File: src/rtl/queue_ptr_ctrl.sv
// queue_ptr_ctrl: pointer/occupancy controller for circular in-order queues.
// Tracks valid bits, front (next alloc) and back (oldest) pointers with wrap
// bits, multi-wide allocate/retire, and flush recovery with an allocation
// blackout window. Optional squash statistics: QPTR_FLUSH_STATS_EN.
module queue_ptr_ctrl #(
  parameter int unsigned SIZE        = 8,
  parameter int unsigned ALLOC_W     = 2,
  parameter int unsigned RETIRE_W    = 2,
  parameter int unsigned RECOVER_CYC = 2
) (
  input  logic                          clk,
  input  logic                          rst,
  input  logic [$clog2(ALLOC_W+1)-1:0]  alloc_cnt,
  output logic                          alloc_ok,
  output logic [$clog2(SIZE)-1:0]       alloc_idx,
  input  logic [$clog2(RETIRE_W+1)-1:0] retire_cnt,
  input  logic [SIZE-1:0]               flush_vec,
  output logic [$clog2(SIZE)-1:0]       front_ptr,
  output logic [$clog2(SIZE)-1:0]       back_ptr,
  output logic [SIZE-1:0]               valid,
  output logic [$clog2(SIZE):0]         count,
  output logic                          full,
  output logic                          empty,
  output logic                          flush_change,
  output logic                          recovering,
  output logic [31:0]                   flushed_total
);

  localparam int unsigned PTR_W = $clog2(SIZE);
  localparam int unsigned CNT_W = PTR_W + 1;
  localparam int unsigned RC_W  = (RECOVER_CYC > 0) ? $clog2(RECOVER_CYC + 1) : 1;

  typedef enum logic {IDLE, RECOVER} state_t;

  state_t            state;
  logic [RC_W-1:0]   rcnt;
  logic              front_wrap, back_wrap;

  logic [SIZE-1:0]   hit;
  logic              flush;
  logic              found;
  logic [PTR_W-1:0]  f_age;
  logic [PTR_W-1:0]  idx;
  logic [CNT_W-1:0]  free_cnt, k, r_eff;
  logic [CNT_W-1:0]  back_sum, front_sum;
  logic [PTR_W-1:0]  front_nxt, back_nxt;
  logic              front_wrap_nxt, back_wrap_nxt;
  logic [CNT_W-1:0]  count_nxt;
  logic [SIZE-1:0]   valid_nxt;
  logic [PTR_W-1:0]  age_i, fofs_i;

  assign alloc_idx  = front_ptr;
  assign full       = (front_ptr == back_ptr) && (front_wrap != back_wrap);
  assign empty      = (front_ptr == back_ptr) && (front_wrap == back_wrap);
  assign recovering = (state == RECOVER);

  // Oldest squashed entry: scan in age order starting from back.
  always_comb begin
    hit   = flush_vec & valid;
    flush = |hit;
    found = 1'b0;
    f_age = '0;
    idx   = '0;
    for (int unsigned a = 0; a < SIZE; a++) begin
      idx = back_ptr + PTR_W'(a);
      if (!found && hit[idx]) begin
        found = 1'b1;
        f_age = PTR_W'(a);
      end
    end
  end

  // Allocation gate, effective retire, and next pointer/count/valid state.
  always_comb begin
    free_cnt = CNT_W'(SIZE) - count;
    alloc_ok = (state == IDLE) && !flush && (free_cnt >= CNT_W'(alloc_cnt));
    k        = alloc_ok ? CNT_W'(alloc_cnt) : '0;

    r_eff = CNT_W'(retire_cnt);
    if (r_eff > count) r_eff = count;
    if (flush && (r_eff > {1'b0, f_age})) r_eff = {1'b0, f_age};

    back_sum      = {1'b0, back_ptr} + r_eff;
    back_nxt      = back_sum[PTR_W-1:0];
    back_wrap_nxt = back_wrap ^ back_sum[PTR_W];

    if (flush) begin
      front_sum = {1'b0, back_ptr} + {1'b0, f_age};
      count_nxt = {1'b0, f_age} - r_eff;
    end else begin
      front_sum = {1'b0, front_ptr} + k;
      count_nxt = count + k - r_eff;
    end
    front_nxt      = front_sum[PTR_W-1:0];
    front_wrap_nxt = flush ? (back_wrap ^ front_sum[PTR_W])
                           : (front_wrap ^ front_sum[PTR_W]);

    valid_nxt = valid;
    age_i     = '0;
    fofs_i    = '0;
    for (int unsigned i = 0; i < SIZE; i++) begin
      age_i  = PTR_W'(i) - back_ptr;
      fofs_i = PTR_W'(i) - front_ptr;
      if ({1'b0, age_i} < r_eff) valid_nxt[i] = 1'b0;
      if (flush && (age_i >= f_age)) valid_nxt[i] = 1'b0;
      if ({1'b0, fofs_i} < k) valid_nxt[i] = 1'b1;
    end
  end

  // Pointer state, flush pulse and recovery FSM.
  always_ff @(posedge clk or posedge rst) begin
    if (rst) begin
      front_ptr    <= '0;
      back_ptr     <= '0;
      front_wrap   <= 1'b0;
      back_wrap    <= 1'b0;
      valid        <= '0;
      count        <= '0;
      flush_change <= 1'b0;
      state        <= IDLE;
      rcnt         <= '0;
    end else begin
      front_ptr    <= front_nxt;
      back_ptr     <= back_nxt;
      front_wrap   <= front_wrap_nxt;
      back_wrap    <= back_wrap_nxt;
      valid        <= valid_nxt;
      count        <= count_nxt;
      flush_change <= flush;
      if (flush && (RECOVER_CYC > 0)) begin
        state <= RECOVER;
        rcnt  <= RC_W'(RECOVER_CYC);
      end else if (state == RECOVER) begin
        if (rcnt <= RC_W'(1)) state <= IDLE;
        rcnt <= rcnt - RC_W'(1);
      end
    end
  end

`ifdef QPTR_FLUSH_STATS_EN
  logic [CNT_W-1:0] squashed;
  logic [32:0]      total_sum;

  // Squashed-entry count for this edge, saturating accumulation.
  always_comb begin
    squashed  = flush ? (count - {1'b0, f_age}) : '0;
    total_sum = {1'b0, flushed_total} + 33'(squashed);
  end

  // Saturating flush statistics counter.
  always_ff @(posedge clk or posedge rst) begin
    if (rst)               flushed_total <= '0;
    else if (total_sum[32]) flushed_total <= '1;
    else                   flushed_total <= total_sum[31:0];
  end
`else
  assign flushed_total = '0;
`endif

endmodule

File: config.mk
export PLATFORM = ihp-sg13g2
export DESIGN_NAME = queue_ptr_ctrl
export DESIGN_NICKNAME = d
export VERILOG_FILES = /design/src/rtl/queue_ptr_ctrl.sv
export SDC_FILE = /design/constraint.sdc
export NUM_CORES = 1
export LEC_CHECK = 0
export BUFFER_PORTS_ARGS = -buffer_cell sg13g2_buf_4
export CAP_MARGIN = 20
export CORE_UTILIZATION = 52
export CTS_CLUSTER_SIZE = 4
export DETAILED_ROUTE_END_ITERATION = 12
export GPL_TIMING_DRIVEN = 0
export PLACE_DENSITY = 0.77
export SLEW_MARGIN = 15
export SYNTH_ARGS = -nofsm -noshare
export SYNTH_HDL_FRONTEND = slang
export SYNTH_SLANG_ARGS = --single-unit
File: constraint.sdc
create_clock -name clk -period 1.99 [get_ports clk]
set_clock_uncertainty 0.15 [all_clocks]
set_input_delay 0.2985 -clock clk [delete_from_list [all_inputs] [get_ports clk]]
set_output_delay 0.2985 -clock clk [all_outputs]
set_load 0.1 [all_outputs]
==> results_dict.tcl, run 1 <==
set metrics [dict create \
    status "complete, but fails checks" \
    violations "negative setup slack" \
    power.switching_mw 3.480 \
    cts_tree "built" \
    sw_frac_of_total_pct 48.44 \
    num_tap_cells 0 \
    final_area_sq_um 7347 \
    htree_levels 2 \
    end_kind "flop" \
    worstHoldPathType "flop to flop" \
    arrival_ns 2.30 \
    period_share_pct 120.3 \
    numCtsBuffers 5 \
    slew_violations 0 \
    grt.overflow.total 0 \
    vias 3715 \
    combPwrFrac_pct 81.2 \
    coreArea_sq_um 9765 \
    first_global_vias 3397 \
    dpl_cell_area_sq_um 6200 \
    post-route-util_pct 75.23 \
    p_leak_nw 212.6 \
    relSlewSlack_pct 89.01 \
    wl_per_cell_um 30.87 \
    initial_core_util_pct 53.10 \
    clk_latency_ns 0.21 \
    synth.ff_latch_count 24 \
    layout.nets 573 \
    tightest_slew_ns 0.2757 \
    fmax_mhz 417.8 \
    drc 0 \
    die_w_um 134.9 \
    drtIter0Drc 464 \
    hold_viol_final 0 \
    yosysSeqAreaShare_pct 22.68 \
    grt_max_degree 9 \
    antenna_found_initial 0 \
    antenna_cells 0 \
    port_buffers 38 \
    grt_pass1_wl_mm 23.79 \
    placementRows 26 \
    viasPerCell 6.646 \
    die_y_um 134.9 \
    path_clk_slew_ns 0.04 \
    wirelength_mm 17.26 \
    hold_buffers 0 \
    syn_avg_cell_area_sq_um 13.50 \
    dpl.hpwl_mm 10.42 \
    ant_nets 0 \
    syn-cell-area_sq_um 5186 \
    cp-start-kind "flop" \
    finalPower_mw 7.185 \
    pin_count 72 \
    max_cap_violations 0 \
    area_growth_pct 41.67 \
    vdd_drop_max_mv 9.296 \
    pre_cts_slack_ns -0.6133 \
    crit_type "flop to flop" \
    post-route-min-period_ns 2.393 \
    drtPass1Iterations 5 \
    pwr-share-clk_pct 3.2 \
    yosys_warnings 1 \
    finalSetupViolCount 19 \
    grt_usage_pct 11.90 \
    p_int_mw 3.704 \
    cellPowerDensity_nw_per_um2 978.0 \
    drive_gt1_share_pct 26.65 \
    p_seq_share_pct 15.7 \
    synth.distinct_cells 38 \
    drv_fanout 0 \
    clockRootBuffer "buf_4" \
    cts_max_path_buffers 2 \
    cts_num_sinks 24 \
    place_congestion 0.5255 \
    dieArea_sq_um 18190 \
    rsz0062_at_grt "yes" \
    cp.required_ns 1.89 \
    fin_ws_ns -0.4033 \
    synthCells 384 \
    path_max_fanout 6 \
]
-- worst paths after layout --
check                           startpoint        end  slack (ns)  cells past startpoint
worst min-delay path             back_wrap  back_wrap        0.15                      1
max in group asynchronous              rst   count[2]        0.97                      4
worst max register to register    valid[6]   valid[2]       -0.40                     12
worst max-delay path              valid[6]   valid[2]       -0.40                     12
min in group asynchronous              rst   valid[0]        0.38                      3
worst min register to register   back_wrap  back_wrap        0.15                      1
-- layout by cell type, fill, tap and decap left out, drive strengths merged, types with 10 or more instances in the layout --
cell,instances
nand4,10
a21oi,22
a21o,12
xnor2,20
tielo,32
a22oi,12
dfrbpq,24
nor2,28
mux4,14
buf,208
o21ai,27
mux2,16
and2,18
nand2,40
nand3,13
-- cells by family after synthesis --
group | Yosys count | synth area share (%)
AND/OR/NAND/NOR | 149 | 25.40
AO/OA/AOI/OAI | 81 | 16.51
buffers and inverters | 72 | 11.83
multiplexers | 30 | 15.89
XOR/XNOR | 27 | 7.558
flip-flops | 24 | 22.68
other | 1 | 0.1400
-- state kept, by name (all words and copies together) (netlist names) --
signal        count
alloc_idx         3
back_ptr          3
back_wrap         1
count             4
flush_change      1
front_wrap        1
rcnt              2
recovering        1
valid             8
-- Yosys cell counts (all sizes together) --
| library cell | number | area, sq um |
|---|---|---|
| inv | 8 | 61.69 |
| and4 | 1 | 14.52 |
| or2 | 8 | 72.58 |
| nor4 | 6 | 76.20 |
| or3 | 2 | 25.40 |
| nand2 | 40 | 293.9 |
| o21ai | 27 | 244.9 |
| and3 | 3 | 38.10 |
| mux4 | 14 | 533.4 |
| dfrbpq | 24 | 1176 |
| xnor2 | 20 | 290.3 |
| a21o | 12 | 154.2 |
| nand3 | 13 | 117.9 |
| nor2b | 5 | 45.36 |
| a21oi | 22 | 210.5 |
| a221oi | 8 | 116.1 |
| nand4 | 10 | 108.9 |
| tielo | 1 | 7.258 |
| mux2 | 16 | 290.3 |
| nor3 | 7 | 70.76 |
| and2 | 18 | 163.3 |
| or4 | 2 | 29.03 |
| nand2b | 6 | 54.43 |
| xor2 | 7 | 101.6 |
| nor2 | 28 | 206.8 |
| a22oi | 12 | 130.2 |
| buf | 64 | 551.6 |
-- through the flow --
stage               TNS (ns)  hold slack (ns)  instances
floorplan             -6.722           0.1238        415
CTS                  -0.5165           0.1581        529
global route          -5.887           0.1823        559
finish                -4.519           0.1539        559
detailed placement    -7.810           0.1428        474
global placement      -3.014           0.1450        453
-- timing repair --
action                                  in CTS  in global routing
gates resized for setup                     47                 35
setup buffers                               50                 34
pin swaps                                   35                 41
endpoints found under the setup margin      23                 23
-- final cells by class --
| type | instances | area (sq um) |
|---|---|---|
| plain buffers | 62 | 615.1 |
| clock buffers | 7 | 87.09 |
| fillers | 441 | 2419 |
| inverters | 8 | 76.20 |
| multi-input cells | 287 | 3522 |
| flip-flops and latches | 24 | 1199 |
| tie cells | 32 | 232.2 |
| repair buffers | 139 | 1615 |
-- power groups by stage --
stage / Combinational [mW] / Clock (mW) / Sequential, mW
global route: 6.11 / 0.245 / 1.15
global placement: 4.16 / 0 / 1.13
CTS: 5.04 / 0.226 / 1.12
floorplan: 2.90 / 0 / 1.62
detailed placement: 4.35 / 0 / 1.14
finish: 5.83 / 0.227 / 1.13
-- layer usage --
metal | wire [um] | track usage [%]
Metal3 | 6496 | 16.41
Metal2 | 7710 | 31.12
Metal5 | 104 | 0
Metal4 | 2946 | 2.111
-- critical path, cell delays in order, from the launching register on --
cell,delay (ns)
dfrbpq_2,0.22
nand2_1,0.21
mux4_1,0.29
mux2_1,0.17
buf_1,0.09
a221oi_1,0.20
o21ai_1,0.11
buf_2,0.11
buf_8,0.08
and2_1,0.10
nor4_2,0.21
o21ai_1,0.13
a221oi_1,0.18
(Power assumes the default switching activity.)
==> run 2, diff against run 1 <==
==> constraint.sdc (replaced) <==
create_clock -name clk -period 1.99 [get_ports clk]
set_clock_uncertainty 0.15 [all_clocks]
set_input_delay 0.398 -clock clk [delete_from_list [all_inputs] [get_ports clk]]
set_output_delay 0.398 -clock clk [all_outputs]
set_load 0.1 [all_outputs]
==> results_dict.tcl, run 2 (same netlist as run 1, synthesis figures left out) <==
set metrics [dict create \
    grt_pass1_wl_mm 23.98 \
    tightest_slew_ns 0.2674 \
    violations "negative setup slack" \
    numCtsBuffers 5 \
    reg_top3 "valid x8, count x4" \
    dr_wl_metal4_mm 2.434 \
    drtPass1Iterations 5 \
    placementRows 26 \
    period_share_pct 116.4 \
    hold_buffers 0 \
    first_global_vias 3534 \
    regMostFlops "valid" \
    pre_cts_slack_ns -0.7359 \
    grt_usage_pct 11.89 \
    cp-start-kind "flop" \
    ant_nets 0 \
    p_leak_nw 213.0 \
    pin_count 72 \
    final_common_cell "buf_1" \
    die_w_um 134.9 \
    slew_violations 0 \
    grt.overflow.total 0 \
    vias 3669 \
    layout.nets 566 \
    cts_num_sinks 24 \
    fin_cells 553 \
    htree_levels 2 \
    drc 0 \
    initial_core_util_pct 53.10 \
    post-route-min-period_ns 2.316 \
    finalSetupViolCount 18 \
    coreArea_sq_um 9765 \
    cts_max_path_buffers 2 \
    path_clk_slew_ns 0.05 \
    vdd_drop_max_mv 8.839 \
    dp.cells 475 \
    clockRootBuffer "buf_4" \
    wirelength_mm 16.56 \
    fin_ws_ns -0.3262 \
    crit_type "flop to flop" \
    fmax_mhz 431.7 \
    cp.required_ns 1.88 \
    rsz0062_at_grt "yes" \
    wl_per_cell_um 29.94 \
    num_tap_cells 0 \
    grt_max_degree 9 \
    max_cap_violations 0 \
    path_max_fanout 8 \
    metal2Wirelength_mm 7.411 \
    antenna_found_initial 0 \
    place_congestion 0.5196 \
    cellPowerDensity_nw_per_um2 956.3 \
    dr_wl_metal3_mm 6.657 \
    final_cell_mix "buf_1 (116), buf_4 (47), tielo (32), o21ai_1 (27), nand2_1 (24)" \
    final_area_sq_um 7343 \
    port_buffers 38 \
    drv_fanout 0 \
    antenna_cells 0 \
    die_y_um 134.9 \
    drive_gt1_share_pct 27.49 \
    dieArea_sq_um 18190 \
    viasPerCell 6.635 \
    cts_tree "built" \
    status "complete, but fails checks" \
    end_kind "flop" \
    arrival_ns 2.21 \
    dpl.hpwl_mm 10.49 \
    largest_reg_flops 8 \
    finalPower_mw 7.022 \
    dpl_cell_area_sq_um 6207 \
    clk_latency_ns 0.20 \
    topRoutingLayerUsed "Metal5" \
    worstHoldPathType "flop to flop" \
    drtIter0Drc 354 \
    hold_viol_final 0 \
    area_growth_pct 41.60 \
    relSlewSlack_pct 89.33 \
]
==> run 2: changes by cell type in the layout (fill, tap and decap cells not counted), sizes merged <==
cell and delta:
buf -6
==> run 2: per-layer routing <==
metal	global-route usage [%]	vias up
Metal5	0	-
Metal4	2.945	6
Metal3	17.26	323
Metal2	29.11	1674
Metal1	-	1666
==> run 2: final timing paths <==
| kind | start | end | slack [ns] | depth (start not counted) |
|---|---|---|---|---|
| setup reg to reg | back_ptr[2] | valid[2] | -0.33 | 13 |
| setup / recovery | back_ptr[2] | valid[2] | -0.33 | 13 |
| min in group asynchronous | rst | valid[5] | 0.54 | 4 |
| hold / removal | back_wrap | back_wrap | 0.16 | 1 |
| hold reg to reg | back_wrap | back_wrap | 0.16 | 1 |
| max in group asynchronous | rst | valid[2] | 0.98 | 4 |
==> run 2: layout make-up <==
cell class	count	area [sq um]
repair buffers	133	1579
fillers	442	2422
plain buffers	61	611.5
multi-input cells	287	3551
clock buffers	8	94.35
inverters	8	76.20
tie cells	32	232.2
flip-flops and latches	24	1199
==> run 2: worst max-delay path, cell delays in order (launching register included) <==
cell and delay, ns:
dfrbpq_2 0.21, inv_2 0.07, buf_2 0.10, buf_4 0.14, mux4_1 0.19, mux2_1 0.18, a221oi_1 0.24, o21ai_1 0.09
buf_2 0.11, buf_8 0.09, and2_1 0.09, nor4_2 0.17, o21ai_1 0.13, a221oi_1 0.20
==> run 2: metrics by stage <==
step                      util, %  setup TNS, ns  hold slack [ns]
final                       75.20         -3.461           0.1598
after global routing        75.20         -5.314           0.1878
after CTS                   72.71        -0.8884           0.1649
after detailed placement    63.56         -9.387           0.1474
after global placement      61.93         -4.875           0.1448
after floorplan                 -         -7.681           0.1238
==> run 2: where the power goes <==
| group | switching, mW | internal, mW |
|---|---|---|
| Clock | 0.120 | 0.110 |
| Sequential | 0.136 | 0.997 |
| Combinational | 3.16 | 2.50 |
| Total | 3.42 | 3.60 |
==> run 2: timing repair <==
action                     in CTS  in global routing
gates resized for setup        74                 19
setup endpoints to repair      23                 22
pin swaps                      43                 33
setup buffers                  57                 22
==> run 3, diff against run 2 <==
MAX_ROUTING_LAYER = Metal4   (was unset)
==> results_dict.tcl, run 3 (same netlist as run 1, synthesis figures left out) <==
set metrics [dict create \
    cellPowerDensity_nw_per_um2 962.9 \
    viasPerCell 6.758 \
    cts_max_path_buffers 2 \
    largest_reg_flops 8 \
    rsz0062_at_grt "yes" \
    holdPathEnd "back_wrap" \
    vias 3744 \
    regMostFlops "valid" \
    r2r-start "back_ptr[0]" \
    dieArea_sq_um 18190 \
    drv_fanout 0 \
    drc 0 \
    final_common_cell "buf_1" \
    cts_tree "built" \
    pin_count 72 \
    hold_buffers 0 \
    min_from "back_wrap" \
    num_tap_cells 0 \
    vdd_drop_max_mv 16.88 \
    drtPass1Iterations 5 \
    rr_endpoint "valid[4]" \
    grt_usage_pct 16.53 \
    initial_core_util_pct 53.10 \
    slew_violations 0 \
    drive_gt1_share_pct 27.80 \
    status "complete, but fails checks" \
    post-route-min-period_ns 2.363 \
    whs_ns 0.1600 \
    final_cell_mix "buf_1 (115), buf_4 (47), tielo (32), o21ai_1 (27), nand2_1 (24)" \
    grt.overflow.total 0 \
    path_max_fanout 8 \
    place_congestion 0.6458 \
    placementRows 26 \
    finalPower_mw 7.109 \
    pre_cts_slack_ns -0.7359 \
    layout.nets 567 \
    die_w_um 134.9 \
    port_buffers 38 \
    drtIter0Drc 447 \
    end_kind "flop" \
    grt_pass1_wl_mm 23.98 \
    dpl_cell_area_sq_um 6207 \
    clk_latency_ns 0.20 \
    coreArea_sq_um 9765 \
    fin_cells 554 \
    reg2reg_setup_slack_ns -0.37 \
    wl_per_cell_um 30.07 \
    dp.cells 475 \
    wirelength_mm 16.66 \
    fmax_mhz 423.2 \
    cts_num_sinks 24 \
    worstHoldPathType "flop to flop" \
    grt_max_degree 9 \
    crit_type "flop to flop" \
    reg_top3 "valid x8, count x4" \
    period_share_pct 118.7 \
    antenna_found_initial 0 \
    first_global_vias 3527 \
    ant_nets 0 \
    die_y_um 134.9 \
    hold_viol_final 0 \
    htree_levels 2 \
    final_area_sq_um 7383 \
    area_growth_pct 42.37 \
    finalSetupViolCount 19 \
    nFillCells 434 \
    clockRootBuffer "buf_4" \
    antenna_cells 0 \
    cp.required_ns 1.92 \
    relSlewSlack_pct 89.46 \
    max_cap_violations 0 \
    p_leak_nw 212.7 \
    arrival_ns 2.29 \
    violations "negative setup slack" \
    r2r_cells 13 \
    hold-path-cell-count 1 \
    numCtsBuffers 5 \
    fin_ws_ns -0.3728 \
    tightest_slew_ns 0.2642 \
    cp-start-kind "flop" \
    path_clk_slew_ns 0.06 \
    dpl.hpwl_mm 10.49 \
]
[run 3: changes by cell type in the layout (fill, tap and decap cells not counted), sizes merged]
cell	change
buf	+1
[run 3: power by group]
group	internal, mW	switching (mW)	total, mW
registers	0.997	0.135	1.13
logic	2.54	3.20	5.74
clock network	0.110	0.125	0.235
[run 3: critical path, stage by stage (launching register included)]
cell and delay [ns]:
dfrbpq_2 0.20, buf_8 0.09, nor2_2 0.13, xnor2_1 0.18, mux2_2 0.24, a21o_1 0.13, a221oi_1 0.16, buf_2 0.13
buf_8 0.08, buf_8 0.08, o21ai_1 0.10, o21ai_1 0.19, nand4_1 0.25, nand4_1 0.10
[run 3: final cells by class]
class	count	area, sq um	area share (%)
buffer	61	611.5	8.282
clock buffer	8	94.35	1.278
inverter	8	76.20	1.032
multi-input combinational	287	3551	48.10
sequential	24	1199	16.24
tie	32	232.2	3.146
timing repair buffer	134	1618	21.92
[run 3: worst max path at each step]
stage | start | end | depth (start not counted)
final | back_ptr[0] | valid[4] | 13
after global routing | back_ptr[0] | valid[2] | 15
after CTS | back_ptr[0] | valid[2] | 15
after detailed placement | flush_vec[0] | valid[2] | 15
after global placement | flush_vec[3] | valid[2] | 12
after floorplan | flush_vec[7] | count[3] | 11
[run 3: routing by layer]
layer | GRT usage [%] | routed length (um) | vias to the layer above
Metal2 | 29.03 | 7463 | 1713
Metal4 | 3.154 | 2521 | 0
Metal3 | 17.20 | 6675 | 363
Metal5 | - | 0 | -
Metal1 | - | - | 1668
[run 3: metrics by stage]
stage,utilization [%],TNS (ns)
final,75.60,-3.898
after detailed placement,63.56,-9.387
after CTS,72.71,-0.8884
after floorplan,-,-7.681
after global routing,75.60,-5.530
after global placement,61.93,-4.875
[run 3: what timing repair did]
item	in CTS	in global routing
gates resized for setup	74	23
endpoints found under the setup margin	23	22
setup buffers	57	23
pin swaps	43	34
